This design was run with a modified .lib file in place of the original IHP SG13G2 PDK's. Gate delays, capacitances and power were changed (see the excerpt below), so these are not the results of the original IHP SG13G2. The PDK's .lef, .gds and wire RC files are unchanged.

$ cat src/rtl/npu_act_wr_arbiter.sv
// Round-robin arbiter for the activation memory NPU write port.
// One lane is granted per cycle. The memory write and the lane ack are registered together.
module npu_act_wr_arbiter #(
  parameter int unsigned NUM_REQ = 32,
  parameter int unsigned ADDR_W  = 12,
  parameter int unsigned DATA_W  = 8
) (
  input  logic                      clk,
  input  logic                      rst,
  input  logic                      layer_start_p,
  input  logic [NUM_REQ-1:0]        hw_mem_wr,
  input  logic [NUM_REQ*ADDR_W-1:0] hw_mem_wr_addr,
  input  logic [NUM_REQ*DATA_W-1:0] hw_mem_wr_data,
  output logic [NUM_REQ-1:0]        hw_mem_wr_ack_p,
  output logic                      act_mem_wr_en,
  output logic [ADDR_W-1:0]         act_mem_wr_addr,
  output logic [DATA_W-1:0]         act_mem_wr_data,
  output logic                      wr_drained,
  output logic [15:0]               wr_count,
  output logic [4:0]                grant_lane
);

  logic [4:0]         rr_ptr_q, rr_ptr_d;
  logic [NUM_REQ-1:0] ack_q, ack_d;
  logic               en_q;
  logic [ADDR_W-1:0]  addr_q, addr_d;
  logic [DATA_W-1:0]  data_q, data_d;
  logic [4:0]         grant_q;
  logic [15:0]        count_q, count_d;
  logic               drained_q;

  logic [NUM_REQ-1:0] eligible;
  logic [NUM_REQ-1:0] rot;
  logic [4:0]         win_off;
  logic               win_found;
  logic [4:0]         win_idx;
  logic [5:0]         win_sum;
  logic [5:0]         nxt_ptr;

  always_comb begin
    eligible  = hw_mem_wr & ~ack_q;
    // Rotate so that bit 0 of rot corresponds to lane rr_ptr_q.
    rot       = NUM_REQ'({eligible, eligible} >> rr_ptr_q);
    win_found = |rot;
    win_off   = '0;
    for (int i = NUM_REQ - 1; i >= 0; i--) begin
      if (rot[i]) win_off = 5'(i);
    end
    win_sum = {1'b0, rr_ptr_q} + {1'b0, win_off};
    if (win_sum >= 6'(NUM_REQ)) win_sum = win_sum - 6'(NUM_REQ);
    win_idx = win_sum[4:0];
    nxt_ptr = {1'b0, win_idx} + 6'd1;
    if (nxt_ptr >= 6'(NUM_REQ)) nxt_ptr = '0;
  end

  always_comb begin
    ack_d  = '0;
    addr_d = addr_q;
    data_d = data_q;
    for (int i = 0; i < NUM_REQ; i++) begin
      if (win_found && (win_idx == 5'(i))) begin
        ack_d[i] = 1'b1;
        addr_d   = hw_mem_wr_addr[i*ADDR_W +: ADDR_W];
        data_d   = hw_mem_wr_data[i*DATA_W +: DATA_W];
      end
    end
  end

  always_comb begin
    rr_ptr_d = rr_ptr_q;
    count_d  = count_q;
    if (win_found) begin
      rr_ptr_d = nxt_ptr[4:0];
      if (count_q != 16'hFFFF) count_d = count_q + 16'd1;
    end
    // A grant issued in the layer-start cycle is the first write of the new layer.
    if (layer_start_p) begin
      rr_ptr_d = '0;
      count_d  = {15'd0, win_found};
    end
  end

  always_ff @(posedge clk) begin
    if (rst) begin
      rr_ptr_q  <= '0;
      ack_q     <= '0;
      en_q      <= 1'b0;
      addr_q    <= '0;
      data_q    <= '0;
      grant_q   <= '0;
      count_q   <= '0;
      drained_q <= 1'b1;
    end else begin
      rr_ptr_q  <= rr_ptr_d;
      ack_q     <= ack_d;
      en_q      <= win_found;
      addr_q    <= addr_d;
      data_q    <= data_d;
      if (win_found) grant_q <= win_idx;
      count_q   <= count_d;
      drained_q <= (hw_mem_wr == '0) && !en_q;
    end
  end

  assign hw_mem_wr_ack_p = ack_q;
  assign act_mem_wr_en   = en_q;
  assign act_mem_wr_addr = addr_q;
  assign act_mem_wr_data = data_q;
  assign grant_lane      = grant_q;
  assign wr_count        = count_q;
  assign wr_drained      = drained_q;

endmodule
$ cat config.mk
export PLATFORM = ihp-sg13g2
export DESIGN_NAME = npu_act_wr_arbiter
export DESIGN_NICKNAME = d
export VERILOG_FILES = /design/src/rtl/npu_act_wr_arbiter.sv
export SDC_FILE = /design/constraint.sdc
export NUM_CORES = 1
export LEC_CHECK = 0
export ABC_AREA = 1
export CAP_MARGIN = 20
export CORE_UTILIZATION = 60
export CTS_CLUSTER_SIZE = 4
export DETAILED_ROUTE_END_ITERATION = 8
export DONT_BUFFER_PORTS = 1
export GPL_ROUTABILITY_DRIVEN = 0
export LIB_FILES = /design/modified/sg13g2_stdcell_typ_1p20V_25C.lib
export PLACE_DENSITY = 0.83
export SLEW_MARGIN = 30
export SYNTH_ARGS = -nofsm -noshare
export SYNTH_HDL_FRONTEND = slang
export SYNTH_SLANG_ARGS = --single-unit
$ cat constraint.sdc
create_clock -name clk -period 3.65 [get_ports clk]
set_input_delay 0 -clock clk [delete_from_list [all_inputs] [get_ports clk]]
set_output_delay 0 -clock clk [all_outputs]
set_load 0.01 [all_outputs]
$ cat ihp-sg13g2_excerpts/config.mk
# From ihp-sg13g2/config.mk (excerpt)
# The design's config.mk overrides what is set with ?=.
export DONT_USE_CELLS += \
sg13g2_lgcp_1 \
sg13g2_sighold \
sg13g2_slgcp_1 \
sg13g2_dfrbp_2
export CORE_MARGIN ?= 17.5
export PLACE_DENSITY ?= 0.65
export MIN_ROUTING_LAYER    ?= Metal2
export MAX_ROUTING_LAYER    ?= Metal5
$ cat ihp-sg13g2_excerpts/tech.lef
# From ihp-sg13g2/lef/sg13g2_tech.lef (excerpt)
LAYER Metal2
  TYPE ROUTING ;
  DIRECTION VERTICAL ;
  PITCH 0.48 ;
  WIDTH 0.20 ;
END Metal2
LAYER Metal3
  TYPE ROUTING ;
  DIRECTION HORIZONTAL ;
  PITCH 0.42 ;
  WIDTH 0.20 ;
END Metal3
LAYER Metal4
  TYPE ROUTING ;
  DIRECTION VERTICAL ;
  PITCH 0.48 ;
  WIDTH 0.20 ;
END Metal4
LAYER Metal5
  TYPE ROUTING ;
  DIRECTION HORIZONTAL ;
  PITCH 0.42 ;
  WIDTH 0.20 ;
END Metal5
# From ihp-sg13g2/lef/sg13g2_stdcell.lef (excerpt)
SITE CoreSite
  CLASS CORE ;
  SIZE 0.48 BY 3.78 ;
END CoreSite
$ cat ihp-sg13g2_excerpts/setRC.tcl
# From ihp-sg13g2/setRC.tcl (excerpt)
# Resistance in kohm and capacitance in pF, per um of wire. Final timing uses extracted values instead.
set_layer_rc -layer Metal2 -resistance 2.53519E-03 -capacitance 1.69121E-04
set_layer_rc -layer Metal3 -resistance 1.54329E-03 -capacitance 1.82832E-04
set_layer_rc -layer Metal4 -resistance 6.31424E-04 -capacitance 1.66454E-04
set_layer_rc -layer Metal5 -resistance 6.84051E-04 -capacitance 8.57431E-05
set_wire_rc -signal -resistance 2.07259E-03 -capacitance 1.73072E-04
set_wire_rc -clock -resistance 2.48603E-03 -capacitance 1.44812E-04
$ cat ihp-sg13g2_excerpts/modified/cells.lib
/* modified .lib (not the original values) */
/* An excerpt, not the whole library; the values are the modified ones that the flow read. Cells:
   for some kinds of gate, the type with the most total area after synthesis (run 1). It also covers
   part of the worst setup path after synthesis (run 1). Delay tables are given for some arcs of
   that path, cut to the rows and columns near its slews and loads. Of an arc's conditions, only
   those that set its delay on the path are kept. Further tables are examples, with their first few
   index points only. Other cells, attributes and tables are omitted. */
/* /design/modified/sg13g2_stdcell_typ_1p20V_25C.lib (modified) */
library (sg13g2_stdcell_typ_1p20V_25C) {
  delay_model : table_lookup;
  capacitive_load_unit (1,pf);
  leakage_power_unit : "1pW";
  time_unit : "1ns";
  voltage_unit : "1V";
  input_threshold_pct_fall : 50;
  input_threshold_pct_rise : 50;
  nom_voltage : 1.2;
  output_threshold_pct_fall : 50;
  output_threshold_pct_rise : 50;
  slew_lower_threshold_pct_fall : 20;
  slew_lower_threshold_pct_rise : 20;
  slew_upper_threshold_pct_fall : 80;
  slew_upper_threshold_pct_rise : 80;
  power_lut_template (POWER_7x7ds1) {
    variable_1 : input_transition_time;
    variable_2 : total_output_net_capacitance;
  }
  lu_table_template (TIMING_DELAY_7x7ds1) {
    variable_1 : input_net_transition;
    variable_2 : total_output_net_capacitance;
  }
  power_lut_template (passive_POWER_7x1ds1) {
    variable_1 : input_transition_time;
  }
  cell (sg13g2_a21o_1) {
    area : 12.7008;
    cell_leakage_power : 462.224;
    pin (X) {
      direction : "output";
      function : "((A1*A2)+B1)";
      timing () {
        related_pin : "A1";
        timing_sense : positive_unate;
        timing_type : combinational;
        cell_rise (TIMING_DELAY_7x7ds1) {
          index_1 ("0.0186, 0.0966");
          index_2 ("0.001, 0.0234, 0.039");
          values ( \
            "0.0702688, 0.13177, 0.170062", \
            "0.101479, 0.163089, 0.201362" \
          );
        }
      }
    }
    pin (A1) {
      direction : "input";
      capacitance : 0.00317957;
      rise_capacitance : 0.00317068;
      fall_capacitance : 0.00318847;
    }
    pin (A2) {
      direction : "input";
      capacitance : 0.00328459;
      rise_capacitance : 0.00333613;
      fall_capacitance : 0.00323304;
    }
    pin (B1) {
      direction : "input";
      capacitance : 0.00307901;
      rise_capacitance : 0.00315427;
      fall_capacitance : 0.00300375;
    }
  }
  cell (sg13g2_and2_1) {
    area : 9.072;
    cell_leakage_power : 258.707;
    pin (X) {
      direction : "output";
      function : "(A*B)";
      timing () {
        related_pin : "A";
        timing_sense : positive_unate;
        timing_type : combinational;
        cell_rise (TIMING_DELAY_7x7ds1) {
          index_1 ("0.0186, 0.0966, 0.174");
          index_2 ("0.001, 0.0234");
          values ( \
            "0.052375, 0.106715", \
            "0.0778049, 0.132914", \
            "0.0944927, 0.150254" \
          );
        }
      }
    }
    pin (A) {
      direction : "input";
      capacitance : 0.00292394;
      rise_capacitance : 0.00292603;
      fall_capacitance : 0.00292185;
    }
    pin (B) {
      direction : "input";
      capacitance : 0.00291654;
      rise_capacitance : 0.00297792;
      fall_capacitance : 0.00285515;
    }
  }
  cell (sg13g2_buf_16) {
    area : 45.36;
    cell_leakage_power : 2632.24;
    pin (X) {
      direction : "output";
      function : "A";
      timing () {
        related_pin : "A";
        timing_sense : positive_unate;
        timing_type : combinational;
        cell_rise (TIMING_DELAY_7x7ds1) {
          index_1 ("0.0186, 0.0966");
          index_2 ("0.001, 0.3744");
          values ( \
            "0.0498129, 0.115648", \
            "0.0833129, 0.150211" \
          );
        }
      }
    }
    pin (A) {
      direction : "input";
      capacitance : 0.0150039;
      rise_capacitance : 0.0152555;
      fall_capacitance : 0.0147523;
    }
  }
  cell (sg13g2_dfrbpq_1) {
    area : 48.9888;
    cell_leakage_power : 1255.87;
    pin (Q) {
      direction : "output";
      function : "IQ";
      timing () {
        related_pin : "CLK";
        timing_sense : non_unate;
        timing_type : rising_edge;
        cell_rise (TIMING_DELAY_7x7ds1) {
          index_1 ("0.0186, 0.0966");
          index_2 ("0.001, 0.0234");
          values ( \
            "0.112545, 0.15952", \
            "0.139596, 0.186985" \
          );
        }
      }
    }
    pin (CLK) {
      direction : "input";
      capacitance : 0.00254811;
      rise_capacitance : 0.0027318;
      fall_capacitance : 0.00233379;
      internal_power () {
        rise_power (passive_POWER_7x1ds1) {
          index_1 ("0.0186, 0.0966");
          values ( \
            "0.0086165, 0.00831519" \
          );
        }
      }
    }
    pin (D) {
      direction : "input";
      capacitance : 0.00130605;
      rise_capacitance : 0.00129677;
      fall_capacitance : 0.00131534;
    }
    pin (RESET_B) {
      direction : "input";
      capacitance : 0.00467973;
      rise_capacitance : 0.00468886;
      fall_capacitance : 0.00467211;
    }
    ff (IQ,IQN) {
      clear : "RESET_B'";
      clocked_on : "CLK";
      next_state : "D";
    }
  }
  cell (sg13g2_inv_1) {
    area : 5.4432;
    cell_leakage_power : 95.7649;
    pin (Y) {
      direction : "output";
      function : "!(A)";
    }
    pin (A) {
      direction : "input";
      capacitance : 0.00367034;
      rise_capacitance : 0.00373658;
      fall_capacitance : 0.00360411;
    }
  }
  cell (sg13g2_inv_2) {
    area : 7.2576;
    pin (Y) {
      direction : "output";
      function : "!(A)";
      timing () {
        related_pin : "A";
        timing_sense : negative_unate;
        timing_type : combinational;
        cell_fall (TIMING_DELAY_7x7ds1) {
          index_1 ("0.0186, 0.0966, 0.174");
          index_2 ("0.001, 0.0468");
          values ( \
            "0.012285, 0.0508835", \
            "0.0242949, 0.0832468", \
            "0.0305032, 0.107345" \
          );
        }
      }
    }
    pin (A) {
      direction : "input";
      capacitance : 0.00726385;
      rise_capacitance : 0.00739379;
      fall_capacitance : 0.00713389;
    }
  }
  cell (sg13g2_mux2_2) {
    area : 19.9584;
    cell_leakage_power : 699;
    pin (X) {
      direction : "output";
      function : "(!S*A0)+(S*A1)";
      timing () {
        related_pin : "A0";
        timing_sense : positive_unate;
        timing_type : combinational;
        cell_rise (TIMING_DELAY_7x7ds1) {
          index_1 ("0.0186, 0.0966, 0.174");
          index_2 ("0.001, 0.0468");
          values ( \
            "0.0594075, 0.110723", \
            "0.0842747, 0.135885", \
            "0.10234, 0.155035" \
          );
        }
      }
    }
    pin (A0) {
      direction : "input";
      capacitance : 0.00304929;
      rise_capacitance : 0.00309271;
      fall_capacitance : 0.00300586;
    }
    pin (A1) {
      direction : "input";
      capacitance : 0.0031628;
      rise_capacitance : 0.00320637;
      fall_capacitance : 0.00311923;
    }
    pin (S) {
      direction : "input";
      capacitance : 0.0055464;
      rise_capacitance : 0.00559746;
      fall_capacitance : 0.00549533;
    }
  }
  cell (sg13g2_nand2_1) {
    area : 7.2576;
    cell_leakage_power : 108.057;
    pin (Y) {
      direction : "output";
      function : "!(A*B)";
      internal_power () {
        related_pin : "B";
        rise_power (POWER_7x7ds1) {
          index_1 ("0.0186, 0.0966");
          index_2 ("0.001, 0.0234, 0.039");
          values ( \
            "0.00157288, 0.00169185, 0.00167195", \
            "0.00144987, 0.00158208, 0.00158627" \
          );
        }
      }
    }
    pin (A) {
      direction : "input";
      capacitance : 0.00259734;
      rise_capacitance : 0.00263488;
      fall_capacitance : 0.0025598;
    }
    pin (B) {
      direction : "input";
      capacitance : 0.00268031;
      rise_capacitance : 0.00278643;
      fall_capacitance : 0.00257418;
    }
  }
  cell (sg13g2_nand2_2) {
    area : 10.8864;
    pin (Y) {
      direction : "output";
      function : "!(A*B)";
      timing () {
        related_pin : "A";
        timing_sense : negative_unate;
        timing_type : combinational;
        cell_rise (TIMING_DELAY_7x7ds1) {
          index_1 ("0.0186, 0.0966");
          index_2 ("0.001, 0.0468, 0.078");
          values ( \
            "0.0126758, 0.0537497, 0.0806409", \
            "0.0241626, 0.0801982, 0.108023" \
          );
        }
        cell_fall (TIMING_DELAY_7x7ds1) {
          index_1 ("0.0186, 0.0966, 0.174");
          index_2 ("0.001, 0.0468");
          values ( \
            "0.0172106, 0.0796619", \
            "0.0301718, 0.105329", \
            "0.0374848, 0.127623" \
          );
        }
      }
    }
    pin (A) {
      direction : "input";
      capacitance : 0.00503246;
      rise_capacitance : 0.0051158;
      fall_capacitance : 0.00494913;
    }
    pin (B) {
      direction : "input";
      capacitance : 0.00514182;
      rise_capacitance : 0.00535708;
      fall_capacitance : 0.00492655;
    }
  }
  cell (sg13g2_nor2_1) {
    area : 7.2576;
    cell_leakage_power : 160.042;
    pin (Y) {
      direction : "output";
      function : "!(A+B)";
      timing () {
        related_pin : "A";
        timing_sense : negative_unate;
        timing_type : combinational;
        cell_rise (TIMING_DELAY_7x7ds1) {
          index_1 ("0.0186, 0.0966, 0.174");
          index_2 ("0.001, 0.0234");
          values ( \
            "0.0377531, 0.155625", \
            "0.0590495, 0.183636", \
            "0.0706212, 0.208076" \
          );
        }
      }
    }
    pin (A) {
      direction : "input";
      capacitance : 0.00291905;
      rise_capacitance : 0.00289169;
      fall_capacitance : 0.00294641;
    }
    pin (B) {
      direction : "input";
      capacitance : 0.0028023;
      rise_capacitance : 0.00287306;
      fall_capacitance : 0.00273153;
    }
  }
  cell (sg13g2_o21ai_1) {
    area : 9.072;
    cell_leakage_power : 371.055;
    pin (Y) {
      direction : "output";
      function : "!((A1+A2)*B1)";
      timing () {
        related_pin : "B1";
        timing_sense : negative_unate;
        timing_type : combinational;
        when : "(!A1 * A2)";
        cell_fall (TIMING_DELAY_7x7ds1) {
          index_1 ("0.0186, 0.0966");
          index_2 ("0.001, 0.0234");
          values ( \
            "0.0277846, 0.114133", \
            "0.0467, 0.150064" \
          );
        }
      }
      internal_power () {
        related_pin : "B1";
        rise_power (POWER_7x7ds1) {
          index_1 ("0.0186, 0.0966");
          index_2 ("0.001, 0.0234");
          values ( \
            "0.00153626, 0.00200214", \
            "0.00139714, 0.00178803" \
          );
        }
      }
    }
    pin (A1) {
      direction : "input";
      capacitance : 0.0030344;
      rise_capacitance : 0.00311776;
      fall_capacitance : 0.00295103;
    }
    pin (A2) {
      direction : "input";
      capacitance : 0.00300654;
      rise_capacitance : 0.00317479;
      fall_capacitance : 0.00283829;
    }
    pin (B1) {
      direction : "input";
      capacitance : 0.00288867;
      rise_capacitance : 0.00296966;
      fall_capacitance : 0.00280768;
    }
  }
  cell (sg13g2_or2_1) {
    area : 9.072;
    cell_leakage_power : 214.854;
    pin (X) {
      direction : "output";
      function : "(A+B)";
      timing () {
        related_pin : "A";
        timing_sense : positive_unate;
        timing_type : combinational;
        cell_rise (TIMING_DELAY_7x7ds1) {
          index_1 ("0.0186, 0.0966");
          index_2 ("0.001, 0.0234");
          values ( \
            "0.0343837, 0.074628", \
            "0.0570535, 0.0976171" \
          );
        }
      }
    }
    pin (A) {
      direction : "input";
      capacitance : 0.00274031;
      rise_capacitance : 0.00272982;
      fall_capacitance : 0.00275079;
    }
    pin (B) {
      direction : "input";
      capacitance : 0.0025498;
      rise_capacitance : 0.00260735;
      fall_capacitance : 0.00249225;
    }
  }
  cell (sg13g2_tiehi) {
    area : 7.2576;
    cell_leakage_power : 137.036;
    pin (L_HI) {
      direction : "output";
      function : "1";
    }
  }
  cell (sg13g2_xnor2_1) {
    area : 14.5152;
    cell_leakage_power : 356.424;
    pin (Y) {
      direction : "output";
      function : "!(A^B)";
      timing () {
        related_pin : "A";
        timing_sense : non_unate;
        timing_type : combinational;
        cell_rise (TIMING_DELAY_7x7ds1) {
          index_1 ("0.0186, 0.0966, 0.174");
          index_2 ("0.001, 0.0234");
          values ( \
            "0.0446048, 0.15286", \
            "0.067189, 0.179238", \
            "0.0812187, 0.202021" \
          );
        }
      }
    }
    pin (A) {
      direction : "input";
      capacitance : 0.00477852;
      rise_capacitance : 0.00480673;
      fall_capacitance : 0.00475031;
    }
    pin (B) {
      direction : "input";
      capacitance : 0.00432506;
      rise_capacitance : 0.00434317;
      fall_capacitance : 0.00430696;
    }
  }
}
Results with the modified .lib:
Word level (Yosys, flattened, before mapping)
Cells that the tools add are included.

operators by class
  reductions and logical operators = 43
  magnitude comparators = 2
  shift-type cells = 1
  add/subtract/negate cells = 4
  muxes and demuxes = 133
  divide/modulo/power cells = 0
  bitwise operators = 2
  eq/ne operators = 32
  $mul = 0

operators with widths
  operator                 number
  $mux W12                 32
  $mux W8                  32
  $mux W5                  34
  $eq A5 B5 Y1 const B     16
  $shr A64 B5 Y32          1
  $eq A5 B4 Y1 const B     8
  $mux W1                  35
  $logic_and A1 B1 Y1      33
  $and A32 B32 Y32         1
  $logic_not A32 Y1        1
  $not A32 Y32             1
  $reduce_bool A32 Y1      1
  $reduce_or A32 Y1        1
  $eq A5 B3 Y1 const B     4
  $add A16 B1 Y16 const B  1
  $ne A16 B16 Y1 const B   1
  $ge A6 B6 Y1 const B     2
  $eq A5 B2 Y1 const B     2
  $add A5 B1 Y6 const B    1
  $add A5 B5 Y6            1
  $eq A5 B1 Y1 const B     1
  $logic_not A5 Y1         1
  $sub A5 B1 Y5 const B    1
  $reduce_and A2 Y1        2
  3 further kinds          4

word-level totals
  input bits = 675
  memories = 0
  register bits = 80
  bits in writable memories = 0
  output and inout port bits = 75
  memory bits (read-only) = 0
  latch bits = 0

Longest topological paths before layout
Gate-level depths: netlist (run 1).

  depth after elaboration = 72
  gate-level depth with buffers = 90

Worst setup path before layout (run 1)
OpenSTA, ideal clock, no wires.

  path kind = register to register
  start point = register rr_ptr_q[0]
  end point = register data_q[5], in the netlist act_mem_wr_data[5]
  clock period less this slack = 2,724 ps
  required time = 3,568 ps
  slack = 926 ps
  cell stages (with the launch flop) = 82
  arrival = 2,641 ps
  cells stage by stage = dfrbpq_1 > buf_16 > inv_16 > buf_16 > nand3_1 > nand3_1 > nand2_1 > inv_2 > nand2_1 > o21ai_1 > inv_2 > nand2_2 > o21ai_1 > inv_1 > o21ai_1 > nand2_1 > nand2_2 > nand2_2 > (+46 left out) > nand3_1 > nand3_1 > nand2_1 > nand2_2 > nand2_1 > nand2_2 > nand2_1 > nand2_1 > nand2_1 > nand2_1 > nand2_1 > nand3_1 > nand2_1 > nand2_2 > nand2_2 > nand2_1 > nand2_2 > nand2_2

on the way
  cells in the longest elaborated chain, start to end = 69

RTL lines
  item                                           line  source
  from (decl)                                    23    logic [4:0] rr_ptr_q, rr_ptr_d;
  from (signal assigned)                         94    rr_ptr_q <= rr_ptr_d;
  $shr A64 B5 Y32                                43    rot = NUM_REQ'({eligible, eligible} >> rr_ptr_q);
  $mux W5 (32 in a row)                          47    if (rot[i]) win_off = 5'(i);
  $add A5 B5 Y6                                  49    win_sum = {1'b0, rr_ptr_q} + {1'b0, win_off};
  $sub A5 B1 Y5 or $ge A6 B6 Y1 (tied branches)  50    if (win_sum >= 6'(NUM_REQ)) win_sum = win_sum - 6'(NUM_REQ);
  $mux W5                                        50
  $eq A5 B1 Y1                                   61    if (win_found && (win_idx == 5'(i))) begin
  $logic_and A1 B1 Y1                            61
  $mux W8 (31 in a row)                          61
  to (signal assigned)                           98    data_q <= data_d;
  to (decl)                                      27    logic [DATA_W-1:0] data_q, data_d;

Several ways; a longest one is shown, not always the timed one.
A chain may end at the register's enable or synchronous reset.

Worst setup path in the final report (run 1)
  start point = register rr_ptr_q[1]
  end point = register addr_q[1], in the netlist act_mem_wr_addr[1]

on the way
  cells in the longest elaborated chain, start to end = 69

RTL lines
  item                                           line  source
  $shr A64 B5 Y32                                43
  $mux W5 (32 in a row)                          47
  $add A5 B5 Y6                                  49
  $sub A5 B1 Y5 or $ge A6 B6 Y1 (tied branches)  50
  $mux W5                                        50
  $eq A5 B1 Y1                                   61
  $logic_and A1 B1 Y1                            61
  $mux W12 (31 in a row)                         61
  to (signal assigned)                           97    addr_q <= addr_d;
  to (decl)                                      26    logic [ADDR_W-1:0] addr_q, addr_d;

Several ways; a longest one is shown, not always the timed one.

The excerpt's cells in the synthesized netlist (run 1)
instances and area
  cell type         number  area of all instances (um^2)
  nand2_1           635     4,608.6
  dfrbpq_1          80      3,919.1
  o21ai_1           296     2,685.3
  inv_1             417     2,269.8
  a21o_1            149     1,892.4
  buf_16            38      1,723.7
  nand2_2           156     1,698.3
  nor2_1            39      283.0
  mux2_2            6       119.8
  inv_2             15      108.9
  xnor2_1           3       43.5
  and2_1            3       27.2
  or2_1             1       9.1
  tiehi             1       7.3
  other types (22)  871     9,585.3
  all cells         2,710   28,981.3

Slew, load and delay along the worst setup path after synthesis (run 1)
OpenSTA, ideal clock, no wires.

start of the path
  path kind = register to register
  launch clock arrival = 0.0000 ns

arc by arc
  cell type       timing arc  edge in and out  slew at the input (ns)  output load (pF)  arc delay (ns)  arrival at the output (ns)
  dfrbpq_1        CLK to Q    rise to rise     0.0000                  0.0153            0.1359          0.1359
  buf_16          A to X      rise to rise     0.0518                  0.1013            0.0819          0.2178
  inv_16          A to Y      rise to fall     0.0357                  0.0519            0.0220          0.2398
  buf_16          A to X      fall to fall     0.0144                  0.0256            0.0583          0.2981
  nand3_1         A to Y      fall to rise     0.0184                  0.0052            0.0233          0.3215
  nand3_1         A to Y      rise to fall     0.0236                  0.0026            0.0342          0.3557
  nand2_1         B to Y      fall to rise     0.0293                  0.0074            0.0303          0.3860
  inv_2           A to Y      rise to fall     0.0279                  0.0051            0.0174          0.4034
  nand2_1         A to Y      fall to rise     0.0113                  0.0030            0.0162          0.4196
  o21ai_1         B1 to Y     rise to fall     0.0173                  0.0071            0.0510          0.4707
  inv_2           A to Y      fall to rise     0.0573                  0.0078            0.0266          0.4973
  nand2_2         A to Y      rise to fall     0.0216                  0.0028            0.0202          0.5175
  (+58 left out)  -           -                -                       -                 -               -
  nand2_1         A to Y      fall to rise     0.0132                  0.0026            0.0160          2.4094
  nand2_1         A to Y      rise to fall     0.0147                  0.0026            0.0220          2.4315
  nand2_1         A to Y      fall to rise     0.0166                  0.0026            0.0166          2.4481
  nand2_1         A to Y      rise to fall     0.0147                  0.0026            0.0220          2.4701
  nand2_1         A to Y      fall to rise     0.0166                  0.0026            0.0166          2.4867
  nand3_1         A to Y      rise to fall     0.0147                  0.0026            0.0323          2.5190
  nand2_1         A to Y      fall to rise     0.0291                  0.0051            0.0235          2.5425
  nand2_2         A to Y      rise to fall     0.0209                  0.0050            0.0230          2.5655
  nand2_2         A to Y      fall to rise     0.0174                  0.0026            0.0140          2.5794
  nand2_1         A to Y      rise to fall     0.0120                  0.0050            0.0276          2.6070
  nand2_2         A to Y      fall to rise     0.0246                  0.0051            0.0174          2.6244
  nand2_2         A to Y      rise to fall     0.0152                  0.0013            0.0171          2.6415

end of the path
  arrival = 2.6415 ns
  required time = 3.5676 ns
  slack = 0.9261 ns

Results with the modified .lib:
==> results.txt, run 1 <==
H-tree levels = 4
I/O Buffers = 0
Slew Viols, Final = 0
area leader, netlist = nand2_1
RSZ-0062 raised after global routing = yes
core area = 47260 um^2
Slew @ Worst Pin = 0.4077 ns
Hold Crit Class = in2reg
most frequent cells after synthesis = nand2_1 (635), nand3_1 (425), inv_1 (417)
post-route cell area = 29840 um^2
crit path kind = reg2reg
Routed wire per std cell = 34.78 um
Critical Path RT = 3.82 ns
hold slack = 0.03950 ns
GRT overflow = 0
deepest clock path buffer count = 2
Rows = 57
final wirelength = 104.0 mm
Seq/Total Area, Yosys = 13.52%
fillers = 2546
final worst slack = 0.1021 ns
status = complete, but fails checks
placed instance area = 27510 um^2
Via Count = 20690
HPWL after detailed placement = 83.41 mm
synth unique cells = 36
antenna violations before repair = 1
Total GRT Usage = 20.05%
Nets = 3666
top cells by area, synth = nand2_1 (16%), dfrbpq_1 (14%), nand3_1 (13%)
delay-heaviest family, CP = simple AND/OR/NAND/NOR gates
max-fanout violation count = 1
Yosys reg bits = 80
CP max stage delay = 0.19 ns
failing checks = max-fanout violations
CP endpoint kind = register
Die Y = 254.8 um
I/O Pins = 750
die area = 64910 um^2
drt initial violations = 2856
syn_area_per_cell = 10.69 um^2
fmax = 0.2819 GHz
pre-CTS setup slack = 0.08733 ns
CTS root buf = buf_8
fin crit share = 97.20%
share of cells above drive strength 1 = 11.61%
tapcell count = 0
top_reg_cell synth = dfrbpq_1
antenna-violating nets left = 0
critical path arrival = 3.72 ns
Fin. Hold Viols = 0
critical path's slowest cell = dfrbpq_1
CP startpoint kind = register
Inserted Clock Buffers = 17
Die W = 254.8 um
relative slew slack = 83.74%
most frequent cell after synthesis = nand2_1
min Tclk post-route = 3.548 ns
maximum number of pins on one net before global-route repair = 17
Synth top area share = 15.90%
skew final = 0.007248 ns
first-pass GRT wire length = 145.4 mm
crit-path most repeated cell = nand3_1
CP Max Fanout = 8
CP Buf/Inv Count = 8
clock slew at reported path FFs = 0.03 ns
final setup fails = 0
yosys warns = 1
Initial Util = 61.32%
max cap viols = 0
gate count after technology mapping = 2710
Synth Cell Area = 28980 um^2
DRC violation count after routing = 0
synthesis-to-finish area growth = 2.949%
vias in the first global route = 18440
Initial DRT Pass Iterations = 6
Via-to-Cell Ratio = 6.919
CTS tree = built
# clock sinks = 80
Worst R2R Setup Slack = 0.10 ns
clock latency on the worst-skew pair = 0.25 ns
kinds of logic after synthesis:
kind of cell	Yosys count	synth area share, %
multiplexers	9	0.6010
buffers and inverters	635	23.41
flip-flops	80	13.52
AO/OA/AOI/OAI	450	16.00
other	1	0.02504
AND/OR/NAND/NOR	1531	46.25
XOR/XNOR	4	0.2003
cells in the final DEF (no fill, tap or decap), drive strengths merged, types with 4 or more instances in the layout:
master	instances
a21o	150
a22oi	4
buf	312
dfrbpq	80
dlygate4sd3	74
inv	449
mux2	9
nand2	791
nand2b	241
nand3	425
nand3b	5
nand4	5
nor2	47
nor4	8
o21ai	296
tiehi	80
repair_timing:
| item | 4_1_cts | 5_1_grt |
|---|---|---|
| resized for setup | 0 | 31 |
| endpoints found under the hold margin | 43 | 0 |
| endpoints found under the setup margin | 0 | 20 |
| hold buffers | 74 | 0 |
| setup buffers | 0 | 24 |
per-layer routing:
metal	global-route usage [%]	routed length, um	up-vias
Metal1	-	-	9023
Metal2	46.01	40530	9168
Metal3	30.64	43850	2266
Metal4	5.593	18180	230
Metal5	0.1064	1425	-
layout make-up:
type	instances	area, um^2	area share [%]
Sequential cell	80	3921	13.14
Inverter	449	2651	8.885
Antenna cell	1	5.443	0.01824
Timing Repair Buffer	369	3643	12.21
Clock buffer	17	749.3	2.512
Tie cell	80	580.6	1.946
Multi-Input combinational cell	1994	18290	61.29
tightest hold or removal path, stage by stage:
cell	delay, ns
o21ai_1	0.05
inv_1	0.03
nand2_1	0.03
nand2_1	0.02
nand2_1	0.05
nand2_2	0.02
nand2_2	0.02
nand2_1	0.02
final timing paths:
kind              cells after the start            endpoint                start
hold / removal                        8  act_mem_wr_data[4]  hw_mem_wr_data[228]
setup / recovery                     63  act_mem_wr_addr[1]          rr_ptr_q[1]
setup reg to reg                     63  act_mem_wr_addr[1]          rr_ptr_q[1]
hold reg to reg                       2  act_mem_wr_data[7]   act_mem_wr_data[7]
state kept, by name, indices dropped and copies added, names as in the netlist:
register         flops
wr_drained           1
grant_lane           5
act_mem_wr_en        1
hw_mem_wr_ack_p     32
rr_ptr_q             5
wr_count            16
act_mem_wr_data      8
act_mem_wr_addr     12
metrics by stage:
stage	util, %	std cells	setup TNS, ns
2_1_floorplan	-	2789	0
3_3_place_gp	58.21	2872	0
3_5_place_dp	58.21	2872	0
4_1_cts	62.36	2963	0
5_1_grt	63.13	2990	-0.6557
6_report	63.13	2990	0
Power of run 1 is not shown: default switching activity piles up to over one toggle a cycle in this logic, so the estimate is an artifact.
==> run 2: changes to the inputs <==
--- a/config.mk
+++ b/config.mk
@@ -14,6 +14,7 @@
 export GPL_ROUTABILITY_DRIVEN = 0
 export LIB_FILES = /design/modified/sg13g2_stdcell_typ_1p20V_25C.lib
 export PLACE_DENSITY = 0.83
+export REMOVE_ABC_BUFFERS = 1
 export SLEW_MARGIN = 30
 export SYNTH_ARGS = -nofsm -noshare
 export SYNTH_HDL_FRONTEND = slang
Results with the modified .lib:
==> results.txt, run 2 (synthesis results as in run 1) <==
status = complete, but fails checks
failing checks = max-fanout violations
fmax = 0.2807 GHz
Die Y = 254.8 um
Total GRT Usage = 21.10%
Slew Viols, Final = 0
Hold Crit Class = in2reg
pre-CTS setup slack = 0.01617 ns
post-route cell area = 30610 um^2
Inserted Clock Buffers = 17
Initial Util = 61.32%
Routed wire per std cell = 36.75 um
critical path's slowest cell = dfrbpq_2
Via-to-Cell Ratio = 7.083
final wirelength = 111.2 mm
commonest non-fill, non-tap cell in the layout = nand2_1
Final Util = 64.77%
Initial DRT Pass Iterations = 6
relative slew slack = 85.34%
I/O Pins = 750
hold slack = 0.02437 ns
CTS tree = built
crit-path most repeated cell = nand2_2
crit path kind = reg2reg
CTS root buf = buf_8
maximum number of pins on one net before global-route repair = 17
max-fanout violation count = 1
final worst slack = 0.08790 ns
antenna violations before repair = 0
clock latency on the worst-skew pair = 0.25 ns
ANT cells = 0
GRT overflow = 0
Critical Path RT = 3.81 ns
Fin. Hold Viols = 0
CP max stage delay = 0.19 ns
final setup fails = 0
Via Count = 21440
fin crit share = 97.59%
I/O Buffers = 0
Rows = 57
H-tree levels = 4
min Tclk post-route = 3.562 ns
antenna-violating nets left = 0
core area = 47260 um^2
deepest clock path buffer count = 2
CP endpoint kind = register
max reg flops = 32
synthesis-to-finish area growth = 5.628%
first-pass GRT wire length = 152.3 mm
Die W = 254.8 um
Nets = 3704
fillers = 2444
drt initial violations = 2910
skew final = 0.01001 ns
commonest non-fill, non-tap cells in the layout = nand2_1 (579), nand3_1 (425), inv_1 (415), o21ai_1 (296), buf_1 (248)
# clock sinks = 80
die area = 64910 um^2
max cap viols = 0
vias in the first global route = 18790
critical path arrival = 3.72 ns
tapcell count = 0
placed instance area = 27550 um^2
HPWL after detailed placement = 87.60 mm
CP startpoint kind = register
Slew @ Worst Pin = 0.3676 ns
DRC violation count after routing = 0
share of cells above drive strength 1 = 14.07%
clock slew at reported path FFs = 0.02 ns
RSZ-0062 raised after global routing = yes
CP Max Fanout = 8
-- run 2: cell count changes in the layout (fill, tap and decap cells not counted), sizes merged --
cell | previous run | this run
antennanp | 1 | 0
buf | 312 | 337
dlygate4sd3 | 74 | 87
-- run 2: repair_timing --
action / in CTS / in global routing
endpoints found under the setup margin: 1 / 20
hold buffers: 87 / 0
endpoints found under the hold margin: 50 / 0
setup buffers: 0 / 48
resized for setup: 1 / 112
pin swaps: 0 / 30
-- run 2: critical path: cells and delay by family (launching register included) --
kind            cells  cell delay (ns)
flops               1             0.19
compound gates      1             0.15
simple gates       75             2.65
buf+inv             6             0.54
-- run 2: final cells by class --
class | count | area (um^2) | share of cell area, %
Sequential cell | 80 | 3923 | 12.81
Multi-Input combinational cell | 1994 | 18490 | 60.38
Timing Repair Buffer | 407 | 4222 | 13.79
Tie cell | 80 | 580.6 | 1.897
Inverter | 449 | 2653 | 8.665
Clock buffer | 17 | 749.3 | 2.448
-- run 2: routing by layer --
| metal | track usage, % | wire length (um) | vias to the layer above |
|---|---|---|---|
| Metal4 | 6.173 | 20610 | 335 |
| Metal2 | 47.87 | 42470 | 9472 |
| Metal1 | - | - | 9108 |
| Metal3 | 32.52 | 46200 | 2525 |
| Metal5 | 0.03193 | 1960 | - |
-- run 2: metrics by stage --
stage | std cells | setup TNS, ns
floorplan | 2603 | 0
global placement | 2873 | 0
detailed placement | 2873 | 0
CTS | 2977 | 0
global route | 3027 | -1.326
finish | 3027 | 0
-- run 2: worst paths after layout --
check	start	endpoint	slack, ns	depth (start not counted)
setup / recovery	rr_ptr_q[0]	act_mem_wr_addr[4]	0.09	82
hold reg to reg	act_mem_wr_addr[8]	act_mem_wr_addr[8]	0.22	2
setup reg to reg	rr_ptr_q[0]	act_mem_wr_addr[4]	0.09	82
hold / removal	hw_mem_wr_data[230]	act_mem_wr_data[6]	0.02	8
Power of run 2 is left out for the same reason.
